This design was run with a modified .lib file in place of the original IHP SG13G2 PDK's. Gate delays, capacitances and power were changed (see the excerpt below), so these are not the results of the original IHP SG13G2. The PDK's .lef, .gds and wire RC files are unchanged.

<file path="src/rtl/mult_accumulator.sv">
`timescale 1ns/1ps
`default_nettype none
// ============================================================================
// Module      : mult_accumulator
// Description : Sums Max_Count unsigned products from an upstream multiplier
//               into a saturating accumulator. The final sum is offered with
//               a valid/ready handshake; a sticky flag reports saturation.
// Revision    : 1.0 - initial release
// ============================================================================
module mult_accumulator #(
   parameter int Width     = 8,
   parameter int Acc_Width = 10,
   parameter int Max_Count = 8
) (
   input  logic                 clk,
   input  logic                 rst,
   input  logic                 clear,
   input  logic [Width-1:0]     product,
   input  logic                 in_valid,
   output logic                 in_ready,
   output logic [Acc_Width-1:0] acc_out,
   output logic [3:0]           count,
   output logic                 out_valid,
   input  logic                 out_ready,
   output logic                 overflow
);

   // Sum is one bit wider than the wider operand so a carry is never lost
   // before the saturation compare.
   localparam int c_SUM_W = ((Width > Acc_Width) ? Width : Acc_Width) + 1;
   localparam logic [c_SUM_W-1:0] c_ACC_MAX =
      {{(c_SUM_W-Acc_Width){1'b0}}, {Acc_Width{1'b1}}};
   localparam logic [3:0] c_MAX_CNT = 4'(Max_Count);

   typedef enum logic [1:0] {
      IDLE  = 2'd0,
      ACCUM = 2'd1,
      DONE  = 2'd2
   } state_t;

   state_t               state_q, state_d;
   logic [Acc_Width-1:0] acc_q, acc_d;
   logic [3:0]           cnt_q, cnt_d;
   logic                 ovf_q, ovf_d;

   logic [c_SUM_W-1:0]   w_base;
   logic [c_SUM_W-1:0]   w_sum;
   logic                 w_sat;
   logic [Acc_Width-1:0] w_acc_next;

   // Handshake outputs decode only the registered state, so there is no
   // combinational path from in_valid or out_ready.
   assign in_ready  = (state_q != DONE);
   assign out_valid = (state_q == DONE);
   assign acc_out   = acc_q;
   assign count     = cnt_q;
   assign overflow  = ovf_q;

   // A batch starts from zero in IDLE; otherwise add onto the running sum.
   // Once saturated, acc_q is the maximum so any further sum also clamps.
   assign w_base     = (state_q == IDLE) ? '0 : c_SUM_W'(acc_q);
   assign w_sum      = w_base + c_SUM_W'(product);
   assign w_sat      = (w_sum > c_ACC_MAX);
   assign w_acc_next = w_sat ? {Acc_Width{1'b1}} : w_sum[Acc_Width-1:0];

   // State register with immediate (asynchronous) reset.
   always_ff @(posedge clk or posedge rst) begin
      if (rst) begin
         state_q <= IDLE;
         acc_q   <= '0;
         cnt_q   <= '0;
         ovf_q   <= 1'b0;
      end else begin
         state_q <= state_d;
         acc_q   <= acc_d;
         cnt_q   <= cnt_d;
         ovf_q   <= ovf_d;
      end
   end

   // Next-state and datapath: clear beats accept and the DONE handshake.
   always_comb begin
      state_d = state_q;
      acc_d   = acc_q;
      cnt_d   = cnt_q;
      ovf_d   = ovf_q;
      if (clear) begin
         state_d = IDLE;
         acc_d   = '0;
         cnt_d   = '0;
         ovf_d   = 1'b0;
      end else begin
         case (state_q)
            IDLE: begin
               if (in_valid) begin
                  acc_d   = w_acc_next;
                  cnt_d   = 4'd1;
                  ovf_d   = w_sat;
                  state_d = ACCUM;
               end
            end
            ACCUM: begin
               if (in_valid) begin
                  acc_d = w_acc_next;
                  cnt_d = cnt_q + 4'd1;
                  ovf_d = ovf_q | w_sat;
                  if ((cnt_q + 4'd1) == c_MAX_CNT) begin
                     state_d = DONE;
                  end
               end
            end
            DONE: begin
               if (out_ready) begin
                  state_d = IDLE;
                  acc_d   = '0;
                  cnt_d   = '0;
                  ovf_d   = 1'b0;
               end
            end
            default: begin
               state_d = IDLE;
               acc_d   = '0;
               cnt_d   = '0;
               ovf_d   = 1'b0;
            end
         endcase
      end
   end

endmodule
`default_nettype wire

</file>
<file path="config.mk">
export PLATFORM = ihp-sg13g2
export DESIGN_NAME = mult_accumulator
export DESIGN_NICKNAME = d
export VERILOG_FILES = /design/src/rtl/mult_accumulator.sv
export SDC_FILE = /design/constraint.sdc
export NUM_CORES = 1
export LEC_CHECK = 0
export BUFFER_PORTS_ARGS = -buffer_cell sg13g2_buf_2
export CAP_MARGIN = 20
export CORE_MARGIN = 30
export CORE_UTILIZATION = 45
export DETAILED_ROUTE_END_ITERATION = 16
export GPL_ROUTABILITY_DRIVEN = 0
export LIB_FILES = /design/modified/sg13g2_stdcell_typ_1p20V_25C.lib
export PLACE_DENSITY = 0.72
export SYNTH_ARGS = -nofsm -noshare
export SYNTH_HDL_FRONTEND = slang
export SYNTH_SLANG_ARGS = --single-unit
</file>
<file path="constraint.sdc">
create_clock -name clk -period 2.5 [get_ports clk]
set_clock_uncertainty 0.05 [all_clocks]
set_input_delay 0.25 -clock clk [delete_from_list [all_inputs] [get_ports clk]]
set_output_delay 0.25 -clock clk [all_outputs]
set_load 0.005 [all_outputs]
</file>
<file path="ihp-sg13g2_excerpts/config.mk">
# From ihp-sg13g2/config.mk (excerpt)
# The design's config.mk overrides what is set with ?=.
export DONT_USE_CELLS += \
sg13g2_lgcp_1 \
sg13g2_sighold \
sg13g2_slgcp_1 \
sg13g2_dfrbp_2
export IO_PLACER_V ?= Metal2
export IO_PLACER_H ?= Metal3
export MIN_ROUTING_LAYER    ?= Metal2
export MAX_ROUTING_LAYER    ?= Metal5
</file>
<file path="ihp-sg13g2_excerpts/tech.lef">
# From ihp-sg13g2/lef/sg13g2_tech.lef (excerpt)
LAYER Metal2
  TYPE ROUTING ;
  DIRECTION VERTICAL ;
  PITCH 0.48 ;
  WIDTH 0.20 ;
END Metal2
LAYER Metal3
  TYPE ROUTING ;
  DIRECTION HORIZONTAL ;
  PITCH 0.42 ;
  WIDTH 0.20 ;
END Metal3
LAYER Metal4
  TYPE ROUTING ;
  DIRECTION VERTICAL ;
  PITCH 0.48 ;
  WIDTH 0.20 ;
END Metal4
LAYER Metal5
  TYPE ROUTING ;
  DIRECTION HORIZONTAL ;
  PITCH 0.42 ;
  WIDTH 0.20 ;
END Metal5
# From ihp-sg13g2/lef/sg13g2_stdcell.lef (excerpt)
SITE CoreSite
  CLASS CORE ;
  SIZE 0.48 BY 3.78 ;
END CoreSite
</file>
<file path="ihp-sg13g2_excerpts/setRC.tcl">
# From ihp-sg13g2/setRC.tcl (excerpt)
# Resistance in kohm and capacitance in pF, per um of wire. Final timing uses extracted values instead.
set_layer_rc -layer Metal2 -resistance 2.53519E-03 -capacitance 1.69121E-04
set_layer_rc -layer Metal3 -resistance 1.54329E-03 -capacitance 1.82832E-04
set_layer_rc -layer Metal4 -resistance 6.31424E-04 -capacitance 1.66454E-04
set_layer_rc -layer Metal5 -resistance 6.84051E-04 -capacitance 8.57431E-05
set_wire_rc -signal -resistance 2.07259E-03 -capacitance 1.73072E-04
set_wire_rc -clock -resistance 2.48603E-03 -capacitance 1.44812E-04
</file>
<file path="ihp-sg13g2_excerpts/modified/cells.lib">
/* modified .lib (not the original values) */
/* Excerpt of the modified library that the flow read. Cells: for some kinds of gate, the type with
   the most total area after synthesis of the first run. It also covers part of the worst setup path
   after synthesis of the first run. Some of that path's arcs have their delay table, with only the
   index points near the path's slews and loads. Where several tables fit an arc's edges, the
   slowest sets its delay; tables that set no delay on this path are left out. Further tables are
   examples, with their first few index points only. Other cells, attributes and tables are omitted.
   */
/* /design/modified/sg13g2_stdcell_typ_1p20V_25C.lib (modified) */
library (sg13g2_stdcell_typ_1p20V_25C) {
  delay_model : table_lookup;
  capacitive_load_unit (1,pf);
  leakage_power_unit : "1pW";
  time_unit : "1ns";
  voltage_unit : "1V";
  nom_voltage : 1.2;
  power_lut_template (POWER_7x7ds1) {
    variable_1 : input_transition_time;
    variable_2 : total_output_net_capacitance;
  }
  lu_table_template (TIMING_DELAY_7x7ds1) {
    variable_1 : input_net_transition;
    variable_2 : total_output_net_capacitance;
  }
  power_lut_template (passive_POWER_7x1ds1) {
    variable_1 : input_transition_time;
  }
  cell (sg13g2_a21oi_1) {
    area : 9.072;
    cell_leakage_power : 75.5548;
    pin (Y) {
      direction : "output";
      function : "!((A1*A2)+B1)";
      max_capacitance : 0.3;
    }
    pin (A1) {
      direction : "input";
      capacitance : 0.00244128;
    }
    pin (A2) {
      direction : "input";
      capacitance : 0.00247009;
    }
    pin (B1) {
      direction : "input";
      capacitance : 0.00233141;
    }
  }
  cell (sg13g2_a221oi_1) {
    area : 14.5152;
    pin (Y) {
      direction : "output";
      function : "!((A1*A2)+(B1*B2)+C1)";
      max_capacitance : 0.3;
      timing () {
        related_pin : "C1";
        timing_sense : negative_unate;
        timing_type : combinational;
        when : "(!A1 * !A2 * B1 * !B2)";
        cell_rise (TIMING_DELAY_7x7ds1) {
          index_1 ("0.0186, 0.0966");
          index_2 ("0.001, 0.0234");
          values ( \
            "0.0608354, 0.227885", \
            "0.0892334, 0.26018" \
          );
        }
      }
    }
    pin (A1) {
      direction : "input";
      capacitance : 0.00240291;
    }
    pin (A2) {
      direction : "input";
      capacitance : 0.002432;
    }
    pin (B1) {
      direction : "input";
      capacitance : 0.00236887;
    }
    pin (B2) {
      direction : "input";
      capacitance : 0.00244668;
    }
    pin (C1) {
      direction : "input";
      capacitance : 0.00231328;
    }
  }
  cell (sg13g2_and2_1) {
    area : 9.072;
    cell_leakage_power : 77.0616;
    pin (X) {
      direction : "output";
      function : "(A*B)";
      max_capacitance : 0.3;
    }
    pin (A) {
      direction : "input";
      capacitance : 0.00193235;
    }
    pin (B) {
      direction : "input";
      capacitance : 0.00192745;
    }
  }
  cell (sg13g2_and3_1) {
    area : 12.7008;
    pin (X) {
      direction : "output";
      function : "(A*B*C)";
      max_capacitance : 0.3;
      timing () {
        related_pin : "B";
        timing_sense : positive_unate;
        timing_type : combinational;
        cell_fall (TIMING_DELAY_7x7ds1) {
          index_1 ("0.0186, 0.0966, 0.174");
          index_2 ("0.001, 0.0234");
          values ( \
            "0.119497, 0.224406", \
            "0.186546, 0.293362", \
            "0.230709, 0.340629" \
          );
        }
      }
    }
    pin (A) {
      direction : "input";
      capacitance : 0.00192715;
    }
    pin (B) {
      direction : "input";
      capacitance : 0.00191095;
    }
    pin (C) {
      direction : "input";
      capacitance : 0.00191708;
    }
  }
  cell (sg13g2_buf_4) {
    area : 14.5152;
    cell_leakage_power : 209.159;
    pin (X) {
      direction : "output";
      function : "A";
      max_capacitance : 1.2;
      timing () {
        related_pin : "A";
        timing_sense : positive_unate;
        timing_type : combinational;
        cell_rise (TIMING_DELAY_7x7ds1) {
          index_1 ("0.0186, 0.0966, 0.174");
          index_2 ("0.001, 0.0936, 0.156");
          values ( \
            "0.133222, 0.275367, 0.358129", \
            "0.211617, 0.355986, 0.438316", \
            "0.26709, 0.416108, 0.498121" \
          );
        }
      }
    }
    pin (A) {
      direction : "input";
      capacitance : 0.0039613;
    }
  }
  cell (sg13g2_dfrbpq_1) {
    area : 48.9888;
    cell_leakage_power : 321.625;
    pin (Q) {
      direction : "output";
      function : "IQ";
      max_capacitance : 0.3;
      timing () {
        related_pin : "CLK";
        timing_sense : non_unate;
        timing_type : rising_edge;
        cell_rise (TIMING_DELAY_7x7ds1) {
          index_1 ("0.0186, 0.0966");
          index_2 ("0.001, 0.0234");
          values ( \
            "0.189138, 0.268083", \
            "0.234598, 0.314239" \
          );
        }
      }
    }
    pin (CLK) {
      direction : "input";
      capacitance : 0.00216035;
      internal_power () {
        rise_power (passive_POWER_7x1ds1) {
          index_1 ("0.0186, 0.0966");
          values ( \
            "0.0108259, 0.0104473" \
          );
        }
      }
    }
    pin (D) {
      direction : "input";
      capacitance : 0.0011073;
    }
    pin (RESET_B) {
      direction : "input";
      capacitance : 0.00396759;
    }
    ff (IQ,IQN) {
      clear : "RESET_B'";
      clocked_on : "CLK";
      next_state : "D";
    }
  }
  cell (sg13g2_inv_1) {
    area : 5.4432;
    cell_leakage_power : 38.432;
    pin (Y) {
      direction : "output";
      function : "!(A)";
      max_capacitance : 0.3;
      timing () {
        related_pin : "A";
        timing_sense : negative_unate;
        timing_type : combinational;
        cell_rise (TIMING_DELAY_7x7ds1) {
          index_1 ("0.0186, 0.0966");
          index_2 ("0.001, 0.0234, 0.039");
          values ( \
            "0.0215929, 0.0891417, 0.134544", \
            "0.0418251, 0.133748, 0.180959" \
          );
        }
      }
    }
    pin (A) {
      direction : "input";
      capacitance : 0.00252336;
    }
  }
  cell (sg13g2_mux2_1) {
    area : 18.144;
    cell_leakage_power : 130.56;
    pin (X) {
      direction : "output";
      function : "(!S*A0)+(S*A1)";
      max_capacitance : 0.3;
      timing () {
        related_pin : "A0";
        timing_sense : positive_unate;
        timing_type : combinational;
        cell_fall (TIMING_DELAY_7x7ds1) {
          index_1 ("0.0186, 0.0966");
          index_2 ("0.001, 0.0234");
          values ( \
            "0.181737, 0.320922", \
            "0.240824, 0.382048" \
          );
        }
      }
    }
    pin (A0) {
      direction : "input";
      capacitance : 0.00236347;
    }
    pin (A1) {
      direction : "input";
      capacitance : 0.00245192;
    }
    pin (S) {
      direction : "input";
      capacitance : 0.00429276;
    }
  }
  cell (sg13g2_nand2_1) {
    area : 7.2576;
    cell_leakage_power : 54.4346;
    pin (Y) {
      direction : "output";
      function : "!(A*B)";
      max_capacitance : 0.3;
      timing () {
        related_pin : "A";
        timing_sense : negative_unate;
        timing_type : combinational;
        cell_rise (TIMING_DELAY_7x7ds1) {
          index_1 ("0.0186, 0.0966, 0.174");
          index_2 ("0.001, 0.0234");
          values ( \
            "0.0249898, 0.0955463", \
            "0.0480762, 0.142464", \
            "0.0595972, 0.179639" \
          );
        }
      }
    }
    pin (A) {
      direction : "input";
      capacitance : 0.00277049;
    }
    pin (B) {
      direction : "input";
      capacitance : 0.002859;
    }
  }
  cell (sg13g2_nor2_1) {
    area : 7.2576;
    cell_leakage_power : 48.0956;
    pin (Y) {
      direction : "output";
      function : "!(A+B)";
      max_capacitance : 0.3;
      timing () {
        related_pin : "A";
        timing_sense : negative_unate;
        timing_type : combinational;
        cell_rise (TIMING_DELAY_7x7ds1) {
          index_1 ("0.0186, 0.0966, 0.174");
          index_2 ("0.001, 0.0234");
          values ( \
            "0.0776036, 0.319896", \
            "0.12138, 0.377474", \
            "0.145166, 0.427713" \
          );
        }
      }
      internal_power () {
        related_pin : "B";
        rise_power (POWER_7x7ds1) {
          index_1 ("0.0186, 0.0966, 0.174");
          index_2 ("0.001, 0.0234, 0.039");
          values ( \
            "0.00154586, 0.001835, 0.00183673", \
            "0.00148813, 0.00165971, 0.00168429", \
            "0.00159477, 0.0016444, 0.00165758" \
          );
        }
      }
    }
    pin (A) {
      direction : "input";
      capacitance : 0.00237173;
    }
    pin (B) {
      direction : "input";
      capacitance : 0.00227687;
    }
  }
  cell (sg13g2_o21ai_1) {
    area : 9.072;
    cell_leakage_power : 91.1808;
    pin (Y) {
      direction : "output";
      function : "!((A1+A2)*B1)";
      max_capacitance : 0.3;
      timing () {
        related_pin : "A2";
        timing_sense : negative_unate;
        timing_type : combinational;
        cell_rise (TIMING_DELAY_7x7ds1) {
          index_1 ("0.0186, 0.0966, 0.174");
          index_2 ("0.001, 0.0234, 0.039");
          values ( \
            "0.061408, 0.227182, 0.339923", \
            "0.0922923, 0.264592, 0.377702", \
            "0.113969, 0.301135, 0.414705" \
          );
        }
      }
    }
    pin (A1) {
      direction : "input";
      capacitance : 0.00357384;
    }
    pin (A2) {
      direction : "input";
      capacitance : 0.00354104;
    }
    pin (B1) {
      direction : "input";
      capacitance : 0.00340221;
    }
  }
  cell (sg13g2_or2_1) {
    area : 9.072;
    cell_leakage_power : 62.0433;
    pin (X) {
      direction : "output";
      function : "(A+B)";
      max_capacitance : 0.3;
    }
    pin (A) {
      direction : "input";
      capacitance : 0.00204906;
    }
    pin (B) {
      direction : "input";
      capacitance : 0.00190661;
    }
  }
  cell (sg13g2_or3_1) {
    area : 12.7008;
    pin (X) {
      direction : "output";
      function : "(A+B+C)";
      max_capacitance : 0.3;
      timing () {
        related_pin : "A";
        timing_sense : positive_unate;
        timing_type : combinational;
        cell_fall (TIMING_DELAY_7x7ds1) {
          index_1 ("0.0186, 0.0966");
          index_2 ("0.001, 0.0234, 0.039");
          values ( \
            "0.171525, 0.268203, 0.317059", \
            "0.206365, 0.303243, 0.35256" \
          );
        }
      }
    }
    pin (A) {
      direction : "input";
      capacitance : 0.00215321;
    }
    pin (B) {
      direction : "input";
      capacitance : 0.00209793;
    }
    pin (C) {
      direction : "input";
      capacitance : 0.00199456;
    }
  }
  cell (sg13g2_xnor2_1) {
    area : 14.5152;
    cell_leakage_power : 93.4882;
    pin (Y) {
      direction : "output";
      function : "!(A^B)";
      max_capacitance : 0.3;
      timing () {
        related_pin : "A";
        timing_sense : non_unate;
        timing_type : combinational;
        cell_rise (TIMING_DELAY_7x7ds1) {
          index_1 ("0.0186, 0.0966");
          index_2 ("0.001, 0.0234");
          values ( \
            "0.056028, 0.192007", \
            "0.0843959, 0.22514" \
          );
        }
      }
      internal_power () {
        related_pin : "B";
        rise_power (POWER_7x7ds1) {
          index_1 ("0.0186, 0.0966, 0.174");
          index_2 ("0.001, 0.0234, 0.039");
          values ( \
            "0.00803421, 0.00800082, 0.00781854", \
            "0.00769364, 0.00785287, 0.00781418", \
            "0.00769928, 0.00786695, 0.00781141" \
          );
        }
      }
    }
    pin (A) {
      direction : "input";
      capacitance : 0.00460987;
    }
    pin (B) {
      direction : "input";
      capacitance : 0.00417241;
    }
  }
}
</file>
# results with the modified .lib
**Use of the excerpt's cells after synthesis of the first run**

Cells by type:

| cell type | number | area (sq um) |
|---|---|---|
| dfrbpq_1 | 17 | 832.8 |
| nor2_1 | 21 | 152.4 |
| xnor2_1 | 9 | 130.6 |
| a21oi_1 | 14 | 127.0 |
| o21ai_1 | 14 | 127.0 |
| nand2_1 | 17 | 123.4 |
| a221oi_1 | 6 | 87.1 |
| inv_1 | 12 | 65.3 |
| and2_1 | 6 | 54.4 |
| mux2_1 | 3 | 54.4 |
| or2_1 | 5 | 45.4 |
| buf_4 | 2 | 29.0 |
| and3_1 | 2 | 25.4 |
| or3_1 | 1 | 12.7 |
| other types (11) | 45 | 475.1 |
| all cells | 174 | 2342.2 |

**Worst setup path after synthesis of the first run, arc by arc**

No wires, ideal clock.

- Kind: register to register
- Launch clock arrival: 0.0000 ns

Arc by arc:

| cell type | pins | edges | slew at the input (ns) | output load (pF) | cell delay (ns) | output arrival (ns) |
|---|---|---|---|---|---|---|
| dfrbpq_1 | CLK -> Q | rise -> rise | 0.0000 | 0.0134 | 0.2220 | 0.2220 |
| buf_4 | A -> X | rise -> rise | 0.0784 | 0.0246 | 0.2300 | 0.4519 |
| a21oi_1 | A1 -> Y | rise -> fall | 0.0820 | 0.0033 | 0.0742 | 0.5261 |
| o21ai_1 | A2 -> Y | fall -> rise | 0.0510 | 0.0050 | 0.1045 | 0.6306 |
| a221oi_1 | A2 -> Y | rise -> fall | 0.0944 | 0.0045 | 0.1039 | 0.7346 |
| or3_1 | A -> X | fall -> fall | 0.0909 | 0.0038 | 0.2159 | 0.9504 |
| buf_4 | A -> X | fall -> fall | 0.0475 | 0.0161 | 0.1632 | 1.1137 |
| and3_1 | B -> X | fall -> fall | 0.0532 | 0.0023 | 0.1555 | 1.2692 |
| mux2_1 | A0 -> X | fall -> fall | 0.0396 | 0.0022 | 0.2055 | 1.4747 |
| a221oi_1 | C1 -> Y | fall -> rise | 0.0653 | 0.0011 | 0.0786 | 1.5533 |

- Arrival time: 1.5533 ns
- Required time: 2.2842 ns
- Setup slack: 0.7309 ns

# results with the modified .lib
==> impl_metrics.env, run 1 <==
export IMPL_outcome="finished clean"
export IMPL_clkSlewWorstSetupHoldPaths_ns=0.07
export IMPL_holdCritPathClass="in -> reg"
export IMPL_drv_fanout=0
export IMPL_max_slew_margin=0.790
export IMPL_hp_start="out_ready"
export IMPL_critical_path_top_delay_family="simple AND/OR/NAND/NOR gates"
export IMPL_final_layout_size_suffix_gt1_frac=0.159
export IMPL_fillers=297
export IMPL_start_kind="primary input"
export IMPL_finalCriticalPeriod_ns=2.31
export IMPL_hold_depth=3
export IMPL_cts_buffers=5
export IMPL_wl_metal2_um=2660
export IMPL_port_buffers=29
export IMPL_r2r_end="acc_out[6]$_DFFE_PP0P_"
export IMPL_ys_warn_count=1
export IMPL_ys_seq_area_frac=0.356
export IMPL_cp_end_kind="flip-flop"
export IMPL_syn_inst=174
export IMPL_ys_types=25
export IMPL_r2r_start="state_q[0]$_DFFE_PP0P_"
export IMPL_cts_sinks=17
export IMPL_cellPowerDensity_mw_per_mm2=227
export IMPL_final_cell_mix="buf_2, nor2_1, nand2_1, dfrbpq_1"
export IMPL_drtAntennaViolNets=0
export IMPL_vdd_drop_max_uv=2060
export IMPL_synth_area_per_cell_um2=13.5
export IMPL_synthToLayoutAreaGrowth_pct=15.8
export IMPL_final_nets=226
export IMPL_grt_pass1_vias=1352
export IMPL_setup_tns_ns=0
export IMPL_path_common_cell="nor2_1"
export IMPL_layout_commonest_cell="buf_2"
export IMPL_required_ns=2.69
export IMPL_metal3_length_um=2320
export IMPL_rsz0062_at_grt="no"
export IMPL_worstPathCellList="dlygate4sd3_1, buf_2, nor2_1, nand2_1, nor2_1, nor2_1, nor2_1"
export IMPL_coreArea_mm2=0.00514
export IMPL_drtIter0Drc=53
export IMPL_tap_cells=0
export IMPL_dr_max_layer_used="Metal5"
export IMPL_timing_final_crit_share=0.925
export IMPL_finalHoldViolations=0
export IMPL_max_freq_ghz=0.433
export IMPL_critPathSlowestCell="dlygate4sd3_1"
export IMPL_drt_pass1_iter_count=4
export IMPL_vias_per_cell=6.40
export IMPL_die_h_um=132
export IMPL_htree_levels=2
export IMPL_fp_row_count=19
export IMPL_cap_violations=0
export IMPL_hold_end="state_q[1]$_DFFE_PP0P_"
export IMPL_leakagePower_nw=120
export IMPL_grt_max_degree=9
export IMPL_drc=0
export IMPL_ios=30
export IMPL_grtUsageTotal=0.0410
export IMPL_overflow=0
export IMPL_slew_viol_final=0
export IMPL_grt_pass1_wl_um=8100
export IMPL_post_cts_resized=0
export IMPL_cts_tree="built"
export IMPL_ff2ff_path_depth=7
export IMPL_antenna_found_initial=0
export IMPL_max_stage_delay_ns=0.68
export IMPL_dpl_hpwl_um=4180
export IMPL_multi_input_area_mm2=0.00138
export IMPL_diodes=0
export IMPL_die_x_um=132
export IMPL_synth_net_count=187
export IMPL_setup_violations=0
export IMPL_arrival_ns=2.50
export IMPL_criticalPathCategory="in -> reg"
export IMPL_clockBufferDepth=2
export IMPL_synth_seq_cells=17
export IMPL_post_drt_wl_per_cell_um=24.2
export IMPL_r2r_setup_slack_ns=0.40
export IMPL_cp_max_fo=7
export IMPL_syn_area_mm2=0.00234
export IMPL_metal4WireLength_um=203
export IMPL_route_vias_total=1369
export IMPL_total_power_mw=0.615
export IMPL_root_buffer="buf_4"
export IMPL_start_util=0.456
export IMPL_regArea_um2=833
export IMPL_insertion_delay_ns=0.40
export IMPL_worstMarginPinSlew_ns=0.527
export IMPL_wirelength_um=5190
export IMPL_crit_buf_inv=2
export IMPL_die_area_mm2=0.0175
-- layer usage --
| metal | GRT usage | up-vias |
|---|---|---|
| Metal4 | 0.00157 | 4 |
| Metal3 | 0.0646 | 41 |
| Metal5 | 0 | - |
| Metal2 | 0.103 | 625 |
| Metal1 | - | 699 |
-- how the worst max path moves through the flow --
stage | from | end | slack (ns) | depth (start not counted)
4_1_cts | clear | overflow$_DFFE_PP0P_ | 0.22 | 7
6_report | clear | overflow$_DFFE_PP0P_ | 0.19 | 7
2_1_floorplan | acc_out[6]$_DFFE_PP0P_ | acc_out[6]$_DFFE_PP0P_ | 0.73 | 9
3_3_place_gp | product[6] | acc_out[6]$_DFFE_PP0P_ | 0.44 | 8
5_1_grt | clear | overflow$_DFFE_PP0P_ | 0.06 | 7
3_5_place_dp | product[6] | acc_out[6]$_DFFE_PP0P_ | 0.37 | 8
-- stage by stage --
stage / hold WS (ns) / setup slack (ns) / instance area (um2) / util / instances
6_report: 0.0766 / 0.188 / 2710 / 0.528 / 214
5_1_grt: 0.0753 / 0.0617 / 2710 / 0.528 / 214
4_1_cts: 0.0619 / 0.220 / 2710 / 0.528 / 214
3_5_place_dp: 0.305 / 0.373 / 2600 / 0.507 / 205
3_3_place_gp: 0.300 / 0.437 / 2600 / 0.507 / 205
2_1_floorplan: 0.259 / 0.731 / 2340 / - / 174
-- state kept, by name, summed over array words and instances, names as in the netlist --
name and cells:
overflow 1, state_q 2, count 4, acc_out 10
-- what timing repair did --
item,4_1_cts,5_1_grt
setup buffers,0,0
hold buffers,1,0
endpoints found under the hold margin,1,0
-- where the power goes --
group          internal [mW]  switching (mW)
Sequential             0.371         0.00990
Clock                 0.0876          0.0625
Combinational         0.0356          0.0481
Total                  0.494           0.121
-- cells by family after synthesis --
| group | count (synthesis) | share of synthesized area |
|---|---|---|
| flip-flops | 17 | 0.356 |
| AND/OR/NAND/NOR | 77 | 0.282 |
| AO/OA/AOI/OAI | 48 | 0.217 |
| XOR/XNOR | 11 | 0.0682 |
| multiplexers | 3 | 0.0232 |
| buffers and inverters | 18 | 0.0542 |
-- tightest hold or removal path, delay by kind of cell --
| family | cells | cell delay [ns] |
|---|---|---|
| buf+inv | 1 | 0.09 |
| simple gates | 1 | 0.09 |
| compound gates | 1 | 0.06 |
-- cell type report --
class,instances,area share
Multi-Input combinational cell,139,0.510
Sequential cell,17,0.307
Timing Repair Buffer,38,0.124
Clock buffer,8,0.0348
Inverter,12,0.0241
-- synthesized netlist by cell type (all sizes together) --
cell type	number	area, um2
nor2	21	152
dfrbpq	17	833
nand2	17	123
a21oi	14	127
o21ai	14	127
inv	12	65.3
nand3	9	81.6
xnor2	9	131
a21o	8	102
a221oi	6	87.1
a22oi	6	65.1
and2	6	54.4
buf	6	61.7
nor3	6	54.4
or2	5	45.4
nand2b	4	36.3
mux2	3	54.4
nand4	3	32.7
and3	2	25.4
and4	2	29.0
xor2	2	29.0
nand3b	1	12.7
or3	1	12.7
No activity file was read; power rests on OpenSTA's default activity.
==> inputs of run 2 (changes only) <==
==> constraint.sdc (replaced) <==
create_clock -name clk -period 2.5 [get_ports clk]
set_clock_uncertainty 0.05 [all_clocks]
set_input_delay 0.25 -clock clk [delete_from_list [all_inputs] [get_ports clk]]
set_output_delay 0.25 -clock clk [all_outputs]
set_load 0.1 [all_outputs]
# results with the modified .lib
==> impl_metrics.env, run 2 (synthesis results as in run 1) <==
export IMPL_vdd_drop_max_uv=2260
export IMPL_cp_max_fo=8
export IMPL_fillers=310
export IMPL_post_drt_wl_per_cell_um=25.2
export IMPL_clockBufferDepth=2
export IMPL_required_ns=2.69
export IMPL_diodes=0
export IMPL_cp_end_kind="flip-flop"
export IMPL_total_power_mw=0.659
export IMPL_metal4WireLength_um=188
export IMPL_cts_sinks=17
export IMPL_p_sw_mw=0.164
export IMPL_root_buffer="buf_4"
export IMPL_final_cell_area_mm2=0.00273
export IMPL_synthToLayoutAreaGrowth_pct=16.7
export IMPL_setup_slack_ns=0.294
export IMPL_finalHoldViolations=0
export IMPL_antenna_found_initial=0
export IMPL_drtAntennaViolNets=0
export IMPL_coreArea_mm2=0.00514
export IMPL_grt_max_degree=9
export IMPL_fin_util=0.532
export IMPL_p_int_mw=0.495
export IMPL_layout_commonest_cell="buf_2"
export IMPL_cts_buffers=5
export IMPL_rsz0062_at_grt="no"
export IMPL_max_slew_margin=0.832
export IMPL_wl_metal2_um=2940
export IMPL_postCtsSetupBuffers=0
export IMPL_criticalPathCategory="in -> reg"
export IMPL_htree_levels=2
export IMPL_start_util=0.456
export IMPL_route_vias_total=1354
export IMPL_vias_per_cell=6.27
export IMPL_holdWs_ns=0.0843
export IMPL_tap_cells=0
export IMPL_fp_row_count=19
export IMPL_setup_tns_ns=0
export IMPL_cellPowerDensity_mw_per_mm2=241
export IMPL_timing_final_crit_share=0.883
export IMPL_ios=30
export IMPL_worstMarginPinSlew_ns=0.421
export IMPL_combPwrFrac=0.190
export IMPL_post_place_ws_ns=0.315
export IMPL_setup_violations=0
export IMPL_cts_tree="built"
export IMPL_grt_pass1_vias=1360
export IMPL_die_area_mm2=0.0175
export IMPL_largest_reg_flops=10
export IMPL_insertion_delay_ns=0.40
export IMPL_clkSlewWorstSetupHoldPaths_ns=0.08
export IMPL_cap_violations=0
export IMPL_holdCritPathClass="in -> reg"
export IMPL_slew_viol_final=0
export IMPL_drtIter0Drc=60
export IMPL_grt_pass1_wl_um=8550
export IMPL_pwr_share_seq=0.578
export IMPL_place_area_mm2=0.00262
export IMPL_drt_pass1_iter_count=4
export IMPL_arrival_ns=2.40
export IMPL_grtUsageTotal=0.0429
export IMPL_pwr_share_clk=0.233
export IMPL_finalNonFillerCells=216
export IMPL_die_h_um=132
export IMPL_start_kind="primary input"
export IMPL_port_buffers=29
export IMPL_max_freq_ghz=0.453
export IMPL_outcome="finished clean"
export IMPL_die_x_um=132
export IMPL_overflow=0
export IMPL_finalCriticalPeriod_ns=2.21
export IMPL_wirelength_um=5440
export IMPL_final_nets=228
export IMPL_drc=0
export IMPL_leakagePower_nw=117
export IMPL_metal3_length_um=2310
export IMPL_switching_share=0.248
export IMPL_numPlacedInstances=207
export IMPL_dpl_hpwl_um=4370
export IMPL_drv_fanout=0
export IMPL_final_cell_mix="buf_2, nor2_1, nand2_1, dfrbpq_1"
export IMPL_final_layout_size_suffix_gt1_frac=0.171
run 2: cell count changes in the layout (fill, tap and decap cells not counted), sizes merged:
| cell | before | now |
|---|---|---|
| buf | 45 | 47 |
run 2: per-layer routing:
| metal | vias up | part of all wire | global-route usage |
|---|---|---|---|
| Metal1 | 710 | - | - |
| Metal2 | 604 | 0.54 | 0.111 |
| Metal3 | 40 | 0.42 | 0.0644 |
| Metal4 | 0 | 0.035 | 0.00157 |
| Metal5 | - | 0 | 0 |
run 2: layout make-up:
type | instances | area (um2) | area share
flip-flops and latches | 17 | 833 | 0.305
repair buffers | 40 | 354 | 0.129
clock buffers | 8 | 94.3 | 0.0345
inverters | 12 | 67.1 | 0.0246
multi-input cells | 139 | 1390 | 0.507
run 2: timing repair:
item                                    4_1_cts  5_1_grt
endpoints found under the setup margin        0        2
gates resized for setup                       0        1
hold endpoints to repair                      1        0
hold buffers                                  1        0
run 2: power groups by stage:
| stage | Clock (mW) | Combinational, mW | Sequential (mW) |
|---|---|---|---|
| 6_report | 0.153 | 0.125 | 0.381 |
| 5_1_grt | 0.164 | 0.135 | 0.383 |
| 4_1_cts | 0.153 | 0.125 | 0.381 |
| 3_5_place_dp | 0 | 0.124 | 0.389 |
| 3_3_place_gp | 0 | 0.121 | 0.388 |
| 2_1_floorplan | 0 | 0.0514 | 0.425 |
run 2: worst paths after layout:
kind	start	endpoint	slack (ns)	depth (start not counted)
setup / recovery	clear	acc_out[5]$_DFFE_PP0P_	0.29	8
hold / removal	out_ready	state_q[1]$_DFFE_PP0P_	0.08	3
setup reg to reg	state_q[0]$_DFFE_PP0P_	acc_out[6]$_DFFE_PP0P_	0.36	8
hold reg to reg	count[3]$_DFFE_PP0P_	count[3]$_DFFE_PP0P_	0.32	2
max in group asynchronous	rst	acc_out[6]$_DFFE_PP0P_	1.74	3
min in group asynchronous	rst	count[2]$_DFFE_PP0P_	0.09	2
run 2: critical path, cell delays in order:
cell and delay (ns):
dlygate4sd3_1 0.68, buf_2 0.19, nor2_1 0.19, nand2_1 0.22, buf_1 0.35, nor2_1 0.36, a21oi_1 0.10, o21ai_1 0.06
==> inputs of run 3 (changes only) <==
--- a/config.mk
+++ b/config.mk
@@ -12,7 +12,7 @@
 export DETAILED_ROUTE_END_ITERATION = 16
 export GPL_ROUTABILITY_DRIVEN = 0
 export LIB_FILES = /design/modified/sg13g2_stdcell_typ_1p20V_25C.lib
-export PLACE_DENSITY = 0.72
+export PLACE_DENSITY = 0.67
 export SYNTH_ARGS = -nofsm -noshare
 export SYNTH_HDL_FRONTEND = slang
 export SYNTH_SLANG_ARGS = --single-unit
# results with the modified .lib
==> impl_metrics.env, run 3 (synthesis results as in run 1) <==
export IMPL_outcome="finished clean"
export IMPL_timing_final_crit_share=0.916
export IMPL_drc=0
export IMPL_clockBufferDepth=2
export IMPL_finalHoldViolations=0
export IMPL_setup_tns_ns=0
export IMPL_critPathSlowestCell="dlygate4sd3_1"
export IMPL_holdCritPathClass="in -> reg"
export IMPL_clkSlewWorstSetupHoldPaths_ns=0.08
export IMPL_cts_sinks=17
export IMPL_setup_slack_ns=0.211
export IMPL_ios=30
export IMPL_final_cell_mix="buf_2, nor2_1, nand2_1, dfrbpq_1"
export IMPL_finalCriticalPeriod_ns=2.29
export IMPL_vias_per_cell=6.33
export IMPL_fillers=324
export IMPL_drv_fanout=0
export IMPL_cap_violations=0
export IMPL_drt_pass1_iter_count=4
export IMPL_max_freq_ghz=0.437
export IMPL_grt_pass1_wl_um=8430
export IMPL_layout_commonest_cell="buf_2"
export IMPL_criticalPathCategory="in -> reg"
export IMPL_rsz0062_at_grt="no"
export IMPL_path_common_cell="nor2_1"
export IMPL_htree_levels=2
export IMPL_hp_start="out_ready"
export IMPL_ff2ff_path_depth=7
export IMPL_final_cell_area_mm2=0.00273
export IMPL_cts_tree="built"
export IMPL_vdd_drop_max_uv=4360
export IMPL_grtUsageTotal=0.0420
export IMPL_cp_max_fo=7
export IMPL_cellPowerDensity_mw_per_mm2=240
export IMPL_start_kind="primary input"
export IMPL_finalNonFillerCells=216
export IMPL_final_nets=228
export IMPL_final_layout_size_suffix_gt1_frac=0.167
export IMPL_largest_reg_flops=10
export IMPL_max_slew_margin=0.835
export IMPL_hold_end="state_q[1]$_DFFE_PP0P_"
export IMPL_tap_cells=0
export IMPL_grt_pass1_vias=1363
export IMPL_worstPathCellList="dlygate4sd3_1, buf_2, nor2_1, nand2_1, buf_1, nor2_1, a21oi_1, o21ai_1"
export IMPL_die_x_um=132
export IMPL_r2r_setup_slack_ns=0.28
export IMPL_cts_buffers=5
export IMPL_leakagePower_nw=115
export IMPL_route_vias_total=1367
export IMPL_coreArea_mm2=0.00514
export IMPL_r2r_start="state_q[0]$_DFFE_PP0P_"
export IMPL_hold_depth=3
export IMPL_setup_violations=0
export IMPL_post_place_ws_ns=0.273
export IMPL_worstMarginPinSlew_ns=0.413
export IMPL_max_stage_delay_ns=0.68
export IMPL_die_h_um=132
export IMPL_post_drt_wl_per_cell_um=25.0
export IMPL_wirelength_um=5400
export IMPL_port_buffers=29
export IMPL_drtAntennaViolNets=0
export IMPL_insertion_delay_ns=0.38
export IMPL_cp_end_kind="flip-flop"
export IMPL_synthToLayoutAreaGrowth_pct=16.7
export IMPL_diodes=0
export IMPL_dpl_hpwl_um=4430
export IMPL_drtIter0Drc=73
export IMPL_overflow=0
export IMPL_grt_max_degree=9
export IMPL_die_area_mm2=0.0175
export IMPL_start_util=0.456
export IMPL_numPlacedInstances=207
export IMPL_slew_viol_final=0
export IMPL_fp_row_count=19
export IMPL_arrival_ns=2.46
export IMPL_antenna_found_initial=0
export IMPL_postCtsSetupBuffers=0
export IMPL_r2r_end="acc_out[6]$_DFFE_PP0P_"
export IMPL_root_buffer="buf_4"
export IMPL_place_area_mm2=0.00262
export IMPL_required_ns=2.67
[run 3: cell types whose count changed in the layout (fill, tap and decap cells not counted)]
cell,before,now
buf_2,30,29
buf_1,12,13
[run 3: report_power, final]
part | internal, mW | switching (mW)
clock network | 0.0877 | 0.0600
registers | 0.371 | 0.0105
logic | 0.0367 | 0.0892
[run 3: worst max path at each step]
stage                           start                     end  slack (ns)  cells after the start
6_report                        clear  acc_out[5]$_DFFE_PP0P_        0.21                      8
5_1_grt                         clear  acc_out[5]$_DFFE_PP0P_        0.12                      8
4_1_cts                         clear    overflow$_DFFE_PP0P_        0.14                      7
3_5_place_dp               product[6]  acc_out[6]$_DFFE_PP0P_        0.27                      8
3_3_place_gp               product[6]  acc_out[6]$_DFFE_PP0P_        0.41                      8
2_1_floorplan  state_q[0]$_DFFE_PP0P_  acc_out[6]$_DFFE_PP0P_        0.09                      8
[run 3: through the flow]
step / hold WS [ns] / utilization / power, mW
final: 0.0940 / 0.532 / 0.655
after global routing: 0.0763 / 0.532 / 0.678
after CTS: 0.0789 / 0.531 / 0.658
after global placement: 0.294 / 0.510 / 0.509
after detailed placement: 0.300 / 0.510 / 0.513
after floorplan: 0.259 / - / 0.476
[run 3: timing repair]
action / 4_1_cts / 5_1_grt
gates resized for setup: 0 / 1
setup endpoints to repair: 0 / 1
endpoints found under the hold margin: 1 / 0
hold buffers: 1 / 0
[run 3: routing by layer]
| metal | vias to the layer above | track usage | part of all wire | routed length [um] |
|---|---|---|---|---|
| Metal5 | - | 0 | 0 | 0 |
| Metal4 | 0 | 0 | 0.011 | 60 |
| Metal3 | 24 | 0.0646 | 0.44 | 2400 |
| Metal2 | 633 | 0.109 | 0.54 | 2940 |
| Metal1 | 710 | - | - | - |
[run 3: critical path: cells and delay by family]
family,cells,cell delay [ns]
buffers and inverters,3,1.22
AND/OR/NAND/NOR,3,0.82
AO/OA/AOI/OAI,2,0.16
[run 3: cell type report]
type / instances / area [um2] / area share
multi-input cells: 139 / 1390 / 0.507
repair buffers: 40 / 352 / 0.129
flip-flops and latches: 17 / 833 / 0.305
inverters: 12 / 67.1 / 0.0246
clock buffers: 8 / 94.3 / 0.0345
